===== config.mk =====
export PLATFORM = ihp-sg13g2
export DESIGN_NAME = sub16u_lsb_approx_pipe
export DESIGN_NICKNAME = d
export VERILOG_FILES = /design/src/rtl/sub_approx_pkg.sv /design/src/rtl/sub_exact_upper.sv /design/src/rtl/sub16u_lsb_approx_pipe.sv
export SDC_FILE = /design/constraint.sdc
export NUM_CORES = 1
export LEC_CHECK = 0
export BUFFER_PORTS_ARGS = -buffer_cell sg13g2_buf_1
export CAP_MARGIN = 15
export CORE_ASPECT_RATIO = 1.2
export CORE_MARGIN = 35
export CORE_UTILIZATION = 38
export DETAILED_ROUTE_END_ITERATION = 7
export MAX_ROUTING_LAYER = Metal4
export PLACE_DENSITY_LB_ADDON = 0.08
export SETUP_SLACK_MARGIN = 0.5
export SLEW_MARGIN = 5
export SYNTH_ARGS = -nofsm -noshare
export SYNTH_HDL_FRONTEND = slang
export SYNTH_SLANG_ARGS = --single-unit

===== constraint.sdc =====
create_clock -name clk -period 1.5 [get_ports clk]
set_input_delay 0.45 -clock clk [delete_from_list [all_inputs] [get_ports clk]]
set_output_delay 0.45 -clock clk [all_outputs]
set_load 0.01 [all_outputs]

===== src/rtl/sub_approx_pkg.sv =====
// Shared definitions for the approximate subtractor family: default
// configuration, the LSB-width derivation and the per-bit approximation rules.
package sub_approx_pkg;

    localparam int DEF_WIDTH      = 16;
    localparam int DEF_EXACT_BITS = 4;
    localparam int DEF_TAG_W      = 4;
    localparam int DEF_LSB_BITS   = DEF_WIDTH - DEF_EXACT_BITS;

    // Upper-part result at the default configuration: borrow-out plus exact difference.
    typedef struct packed {
        logic                      bout;
        logic [DEF_EXACT_BITS-1:0] diff;
    } sub_res_t;

    // Number of approximated low bits for a given operand width / exact split.
    function automatic int lsb_bits(input int width, input int exact_bits);
        return width - exact_bits;
    endfunction

    // One bit of the borrow-free lower difference: keep A's bit only where B is clear.
    function automatic logic approx_lsb(input logic a, input logic b);
        return a & ~b;
    endfunction

    // Borrow fed into the exact part, guessed from the top approximated bit only.
    function automatic logic borrow_guess(input logic a_msb, input logic b_msb);
        return ~a_msb & b_msb;
    endfunction

endpackage


===== src/rtl/sub_exact_upper.sv =====
// Combinational exact ripple-borrow subtractor with borrow-in and borrow-out.
module sub_exact_upper #(
    parameter int W = 4
) (
    input  logic [W-1:0] a,
    input  logic [W-1:0] b,
    input  logic         bin,
    output logic [W-1:0] diff,
    output logic         bout
);

    // brw[i] is the borrow entering bit i; brw[W] leaves the top bit.
    logic [W:0] brw;

    assign brw[0] = bin;

    genvar gi;
    generate
        for (gi = 0; gi < W; gi++) begin : g_bit
            // Full-subtractor cell: borrow when b+borrow exceeds a at this bit.
            assign diff[gi]    = a[gi] ^ b[gi] ^ brw[gi];
            assign brw[gi + 1] = (~a[gi] & b[gi]) | (~(a[gi] ^ b[gi]) & brw[gi]);
        end
    endgenerate

    assign bout = brw[W];

endmodule


===== src/rtl/sub16u_lsb_approx_pipe.sv =====
// Two-stage approximate unsigned subtractor on valid/ready streams.
// Stage 1 forms the borrow-free low difference and the borrow guess; stage 2
// runs the exact upper subtraction and presents {borrow_out, difference}.
module sub16u_lsb_approx_pipe
    import sub_approx_pkg::*;
#(
    parameter int WIDTH      = DEF_WIDTH,
    parameter int EXACT_BITS = DEF_EXACT_BITS,
    parameter int TAG_W      = DEF_TAG_W
) (
    input  logic             clk,
    input  logic             rst,
    input  logic             in_valid,
    output logic             in_ready,
    input  logic [WIDTH-1:0] in_a,
    input  logic [WIDTH-1:0] in_b,
    input  logic [TAG_W-1:0] in_tag,
    output logic             out_valid,
    input  logic             out_ready,
    output logic [WIDTH:0]   out_d,
    output logic [TAG_W-1:0] out_tag
);

    localparam int LSB_BITS = lsb_bits(WIDTH, EXACT_BITS);

    // Stage 1 registers
    logic                  s1_valid_reg;
    logic [LSB_BITS-1:0]   s1_lsb_reg;
    logic                  s1_bin_reg;
    logic [EXACT_BITS-1:0] s1_a_hi_reg;
    logic [EXACT_BITS-1:0] s1_b_hi_reg;
    logic [TAG_W-1:0]      s1_tag_reg;

    // Stage 2 (output) registers
    logic                  out_valid_reg;
    logic [WIDTH:0]        out_d_reg;
    logic [TAG_W-1:0]      out_tag_reg;

    // Handshake
    logic s2_free;
    logic s1_adv;
    logic accept;

    // Combinational stage results
    logic [LSB_BITS-1:0]   lsb_next;
    logic                  bin_next;
    logic [EXACT_BITS-1:0] hi_diff;
    logic                  hi_bout;

    assign s2_free  = !out_valid_reg || out_ready;
    assign s1_adv   = s1_valid_reg && s2_free;
    assign in_ready = !s1_valid_reg || s2_free;
    assign accept   = in_valid && in_ready;

    genvar gi;
    generate
        for (gi = 0; gi < LSB_BITS; gi++) begin : g_lsb
            assign lsb_next[gi] = approx_lsb(in_a[gi], in_b[gi]);
        end
    endgenerate

    assign bin_next = borrow_guess(in_a[LSB_BITS-1], in_b[LSB_BITS-1]);

    // Stage 1 occupancy: filled on accept, emptied when it advances with nothing new behind it.
    always_ff @(posedge clk or posedge rst) begin
        if (rst) begin
            s1_valid_reg <= 1'b0;
        end else if (accept) begin
            s1_valid_reg <= 1'b1;
        end else if (s1_adv) begin
            s1_valid_reg <= 1'b0;
        end
    end

    // Stage 1 data: loads only on accept so idle cycles do not toggle the registers.
    always_ff @(posedge clk or posedge rst) begin
        if (rst) begin
            s1_lsb_reg  <= '0;
            s1_bin_reg  <= 1'b0;
            s1_a_hi_reg <= '0;
            s1_b_hi_reg <= '0;
            s1_tag_reg  <= '0;
        end else if (accept) begin
            s1_lsb_reg  <= lsb_next;
            s1_bin_reg  <= bin_next;
            s1_a_hi_reg <= in_a[WIDTH-1:LSB_BITS];
            s1_b_hi_reg <= in_b[WIDTH-1:LSB_BITS];
            s1_tag_reg  <= in_tag;
        end
    end

    sub_exact_upper #(
        .W(EXACT_BITS)
    ) u_upper (
        .a   (s1_a_hi_reg),
        .b   (s1_b_hi_reg),
        .bin (s1_bin_reg),
        .diff(hi_diff),
        .bout(hi_bout)
    );

    // Output occupancy: set when stage 1 advances, cleared on handoff with no replacement.
    always_ff @(posedge clk or posedge rst) begin
        if (rst) begin
            out_valid_reg <= 1'b0;
        end else if (s1_adv) begin
            out_valid_reg <= 1'b1;
        end else if (out_ready) begin
            out_valid_reg <= 1'b0;
        end
    end

    // Output data: loads only when stage 1 advances, so it is held stable under stall.
    always_ff @(posedge clk or posedge rst) begin
        if (rst) begin
            out_d_reg   <= '0;
            out_tag_reg <= '0;
        end else if (s1_adv) begin
            out_d_reg   <= {hi_bout, hi_diff, s1_lsb_reg};
            out_tag_reg <= s1_tag_reg;
        end
    end

    assign out_valid = out_valid_reg;
    assign out_d     = out_d_reg;
    assign out_tag   = out_tag_reg;

endmodule


==> results of run 1 <==
==> per-layer routing <==
layer   share of wire [%]  vias up
Metal3                 39       12
Metal5                  0        -
Metal4               0.74        0
Metal2                 60      626
Metal1                  -      813
==> kinds of logic after synthesis <==
| family | count (synthesis) | share of synthesized area, % |
|---|---|---|
| AND/OR/NAND/NOR | 52 | 12.0 |
| AO/OA/AOI/OAI | 21 | 5.38 |
| buffers and inverters | 10 | 2.86 |
| flip-flops | 48 | 64.0 |
| XOR/XNOR | 5 | 1.98 |
| multiplexers | 28 | 13.8 |
==> path summary, 6_finish.rpt <==
kind / endpoint / slack [ns] / cells after the start
min in group asynchronous: out_tag[3] / 0.46 / 2
worst max-delay path: in_ready / 0.32 / 3
worst min register to register: s1_lsb_reg[8] / 0.29 / 2
worst max register to register: s1_tag_reg[0] / 0.47 / 7
max in group asynchronous: s1_lsb_reg[0] / 0.66 / 4
worst min-delay path: s1_lsb_reg[8] / 0.29 / 2
==> worst max-delay path, delay by kind of cell <==
family	cells	cell delay [ns]
and+or+nand+nor	1	0.11
buffers and inverters	2	0.17
==> power by group through the flow <==
stage | Sequential [mW] | Clock, mW | Combinational, mW
after floorplan | 2.12 | 0 | 0.286
after global placement | 2.10 | 0 | 0.440
after detailed placement | 2.11 | 0 | 0.451
after CTS | 2.09 | 0.496 | 0.485
after global routing | 2.14 | 0.547 | 0.723
final | 2.12 | 0.482 | 0.663
==> layout make-up <==
| cell class | count | share of cell area, % |
|---|---|---|
| clock buffers | 9 | 2.59 |
| inverters | 3 | 0.432 |
| multi-input cells | 106 | 25.5 |
| flip-flops and latches | 48 | 47.3 |
| repair buffers | 106 | 24.2 |
==> placed cells by master, fill, tap and decap left out, drive strengths merged <==
cell type  synthesis  routed
nor2b              3       3
a221oi             1       1
dfrbpq            48      48
nand3              1       1
or4                1       1
buf                7     115
xnor2              4       4
nand2             20      20
a21oi              1       1
a22oi              1       1
and2               2       2
mux2              28      28
inv                3       3
nor2               3       3
xor2               1       1
nand2b            19      19
o21ai             18      18
nand3b             1       1
nor3               1       1
or2                1       1
==> repair_timing <==
item | 4_1_cts | 5_1_grt
pin swaps | 2 | 13
setup buffers | 11 | 18
hold endpoints to repair | 0 | 0
gates resized for setup | 17 | 66
endpoints found under the setup margin | 29 | 65
==> through the flow <==
step	instances	total power, mW	hold slack [ns]	util (%)
floorplan	164	2.40	0.262	-
global placement	234	2.54	0.270	46.4
detailed placement	234	2.56	0.277	46.4
CTS	254	3.07	0.290	49.7
global route	272	3.41	0.307	55.3
finish	272	3.26	0.289	55.3
==> results.md, run 1 <==
* Status: completed
* WS Path Type: input port to output port
* Initial antenna violation count at 0
* Clk_skew at 0.00232 ns
* Sequential Power Share at 64.9%
* #FFs+latches synth at 48
* First-pass GRT wire length at 11,800 µm
* Number of buffers added on ports at 62
* Final Cycle Share at 78.7%
* Core Region at 0.00911 mm²
* Vias in the first global route at 1,587
* Worst vdd ir at 4.24 mV
* Leading area contributor after synthesis: dfrbpq_1
* Syn Area/Cell at about 22 µm²
* Total congestion overflow at 0
* Worst reg2reg path startpoint: s1_valid_reg
* Hold-fix buffer count after cts at 0
* Slew margin rel. at 90.9%
* IO Count at 63
* RSZ-0062 raised after global routing: true
* Max-fanout violation count at 0
* Final Hold Viols at 0
* # H-tree levels at 3
* Final Instance Area at about 0.005 mm²
* Largest net degree at the start of global routing at 9
* Metal3 routed WL at 3210 µm
* Most frequent cells after synthesis: 48 x dfrbpq_1, 28 x mux2_1, 20 x nand2_1
* Clock tree buffer depth at 2
* Post-synthesis cell area at around 0.0037 mm²
* Setup TNS at 0 ns
* Drt pass-1 iters at 4
* Worst-margin pin slew at 0.229 ns
* Total CTS buffers at 9
* Final setup viols at 0
* Switch Pwr at 598 µW
* Maxcap violations at 0
* Clock transition at path regs at around 0.040 ns
* Multi-input gate area at 0.00128 mm²
* Fillers at 503
* Vias at 1,451
* Register area share after synthesis at between 60% and 70%
* Die extent in x at 160 µm
* Total routed wirelength at 8140 µm
* Clock Latency Late Sink at between 0.2 and 0.25 ns
* Syn nets at 204
* Gpl congestion at 0.646
* Top-count cell post-synth: dfrbpq_1
* Share of the synthesized area in the top cell type at between 60% and 70%
* CTS Root Cell: buf_4
* Tapcell Cnt at 0
* Metal2 usage at about a tenth
* Sw Ratio at 18.3%
* Nets@finish at between 300 and 400
* Pre-CTS WS at ~0.15 ns
* Dpl cell area at 0.00423 mm²
* Slowest cell on the critical path: nand3b_1
* Wl on Metal2 at 4860 µm
* Clock power frac at 14.8%
* Logic pwr share at 20.3%
* Drt drc at 0
* Vias per cell at 5.33
* Crit. Startpoint: out_ready
* ANT nets after route at 0
* Ant diodes at 0
* Share of cells above drive strength 1 at 31.3%
* Fin crit period at 1.18 ns
* Total global-route track usage at 5.39%
* GRT busiest layer: Metal2
* Crit path cell chain: buf_1, nand3b_1, buf_2
* Metal3 Use GR at under 10%
* Leak at 292 nW
* Final WS setup at 0.319 ns
* Routed len/inst at 29.9 µm
* Largest stage delay on the critical path at between 0.1 and 0.15 ns
* Crit path DAT at 0.73 ns
* Initial core utilization at 40.3%
* Synth Warn # at 1
* Startpoint Class: input port
* Post-DP HPWL at 6420 µm
* Initial drt markers at 68
* Pins over their slew limit at 0
* Critical Path RT at 1.05 ns
* Internal Power at 2.67 mW
* Synth unique cells at 22
* Hold Crit Class: register to register
* Power Density at 648 mW/mm²
* Worst hold path startpoint: s1_lsb_reg[8]
* Number of flip-flops in the largest register at 17
* Crit. End Element: output port
* Die ar. at 0.0284 mm²
* CTS tree: done
* Post-Synthesis Cells at 164
* Fmax achieved at 847 MHz
* Crit path max fanout at 2
* Dominant cells by area after synthesis: dfrbpq_1 64%, mux2_1 14%, nand2b_1 4.7%, o21ai_1 4.4%, nand2_1 4.0%
* Register Area at between 0.002 and 0.0025 mm²
* Grt Metal4 use at 0%
* Die H at 178 µm
* Metal4 WL post-DR at approximately 60 µm
* Main synth FF type: dfrbpq_1
* Row count at 27
* Num Clock Sinks at 48
* Syn-to-layout area delta at 37.1%
No activity file was read; power rests on OpenSTA's default activity.
==> run 2, diff against run 1 <==
==> constraint.sdc (replaced) <==
create_clock -name clk -period 1.15 [get_ports clk]
set_input_delay 0.345 -clock clk [delete_from_list [all_inputs] [get_ports clk]]
set_output_delay 0.345 -clock clk [all_outputs]
set_load 0.01 [all_outputs]
==> results.md, run 2 (synthesized netlist as in run 1, its figures left out) <==
* Leak at 280 nW
* Status: completed
* Total CTS buffers at 9
* Largest net degree at the start of global routing at 9
* Dpl cell area at 0.00434 mm²
* Logic pwr share at 21.8%
* Row count at 27
* Drt drc at 0
* Core Region at between 0.009 and 0.01 mm²
* Hold_ws at 0.280 ns
* Critical Path RT at 0.81 ns
* Total congestion overflow at 0
* CTS tree: done
* Pins over their slew limit at 0
* Most frequent cells in the layout: 75 x buf_1, 35 x dfrbpq_1, 28 x mux2_1, 23 x buf_2, 23 x buf_8
* Hold-fix buffer count after cts at 0
* Crit path DAT at 0.73 ns
* Share of cells above drive strength 1 at 32.0%
* Tapcell Cnt at 0
* Gpl congestion at 0.649
* Ant diodes at 0
* Num Clock Sinks at 48
* # H-tree levels at 3
* Initial drt markers at 72
* Post-DP HPWL at 6530 µm
* Switch Pwr at 813 µW
* Final Instance Area at ~0.0052 mm²
* Most common cell after layout, fill and taps aside: buf_1
* Setup TNS at 0 ns
* Crit. Startpoint: out_ready
* Nets@finish at 333
* Die ar. at 0.0284 mm²
* Die extent in x at 160 µm
* Worst-margin pin slew at between 0.2 and 0.25 ns
* Initial antenna violation count at 0
* Maxcap violations at 0
* Clock transition at path regs at 0.05 ns
* Metal3 routed WL at 3350 µm
* Clock power frac at 14.7%
* Final setup viols at 0
* IO Count at 63
* Power Density at 825 mW/mm²
* Sequential Power Share at 63.5%
* Total global-route track usage at 5.67%
* Vias in the first global route at 1,659
* Drt pass-1 iters at 4
* Routed len/inst at between 20 and 30 µm
* Vias at 1,517
* Slew margin rel. at 91.8%
* Worst reg2reg path startpoint: s1_valid_reg
* Vias per cell at approximately 5.2
* ANT nets after route at 0
* Syn-to-layout area delta at 42.8%
* Clock Latency Late Sink at 0.23 ns
* Crit path cell chain: buf_2, nand3b_1, buf_1, buf_2
* Startpoint Class: input port
* Crit path max fanout at 2
* Final WS setup at 0.0781 ns
* Wl on Metal2 at 4840 µm
* Hold Crit Class: input port to register
* Total routed wirelength at 8220 µm
* Internal Power at 3.51 mW
* Number of flip-flops in the largest register at 17
* Die H at 178 µm
* Final Cycle Share at 93.2%
* Pre-CTS WS at 0.0310 ns
* Initial core utilization at between 40% and 50%
* Crit. End Element: output port
* Metal4 WL post-DR at 31 µm
* Largest stage delay on the critical path at 0.13 ns
* RR Endpoint: s1_a_hi_reg[3]
* Number of buffers added on ports at 62
* Final Hold Viols at 0
* Fin crit period at ~1.1 ns
* Clk_skew at 0.00533 ns
* Max-fanout violation count at 0
* Worst vdd ir at 12.2 mV
* R2R setup slack at ~0.19 ns
* Critical Path Sink: in_ready
* WS Path Type: input port to output port
* CTS Root Cell: buf_4
* Worst path most repeated cell: buf_2
* Fmax achieved at 933 MHz
* Sw Ratio at around a fifth
* Clock tree buffer depth at 2
* First-pass GRT wire length at 12,400 µm
* R2R cell count at 7
* Slowest cell on the critical path: nand3b_1
* RSZ-0062 raised after global routing: true
-- run 2: through the flow --
step | util (%) | std cells | power [mW]
6_report | 57.6 | 291 | 4.33
3_5_place_dp | 47.6 | 242 | 3.36
3_3_place_gp | 47.6 | 242 | 3.34
4_1_cts | 55.5 | 283 | 4.27
2_1_floorplan | - | 164 | 3.14
5_1_grt | 57.6 | 291 | 4.53
-- run 2: power by group through the flow --
stage	registers, mW	logic [mW]	clock network, mW
3_3_place_gp	2.75	0.596	0
5_1_grt	2.77	1.03	0.726
4_1_cts	2.73	0.881	0.657
2_1_floorplan	2.77	0.378	0
6_report	2.75	0.941	0.637
3_5_place_dp	2.76	0.608	0
-- run 2: timing repair --
item                       in CTS  in global routing
setup endpoints to repair      72                 76
pin swaps                      14                  6
setup buffers                  32                  8
gates resized for setup        65                 16
-- run 2: worst max-delay path: cells and delay by family --
kind / cells / cell delay [ns]
buf+inv: 3 / 0.25
simple gates: 1 / 0.13
-- run 2: area by class of cell --
cell class / count / area (µm²)
inverters: 3 / 29.0
multi-input cells: 106 / 1300
clock buffers: 9 / 131
flip-flops and latches: 48 / 2380
fillers: 507 / 3870
repair buffers: 125 / 1420
-- run 2: worst min path at each step --
stage                           to           start  cells past startpoint
floorplan           s1_lsb_reg[11]  s1_lsb_reg[11]                      2
global placement         out_d[16]       out_d[16]                      2
detailed placement   s1_lsb_reg[9]   s1_lsb_reg[9]                      2
CTS                  s1_lsb_reg[3]         in_a[3]                      3
global route         s1_lsb_reg[2]         in_a[2]                      3
finish               s1_lsb_reg[3]         in_a[3]                      3
-- run 2: layer usage --
metal	share of wire [%]	track usage (%)	up-vias
Metal3	41	5.99	11
Metal2	59	10.9	656
Metal4	0.38	0	0
Metal5	0	-	-
Metal1	-	-	850
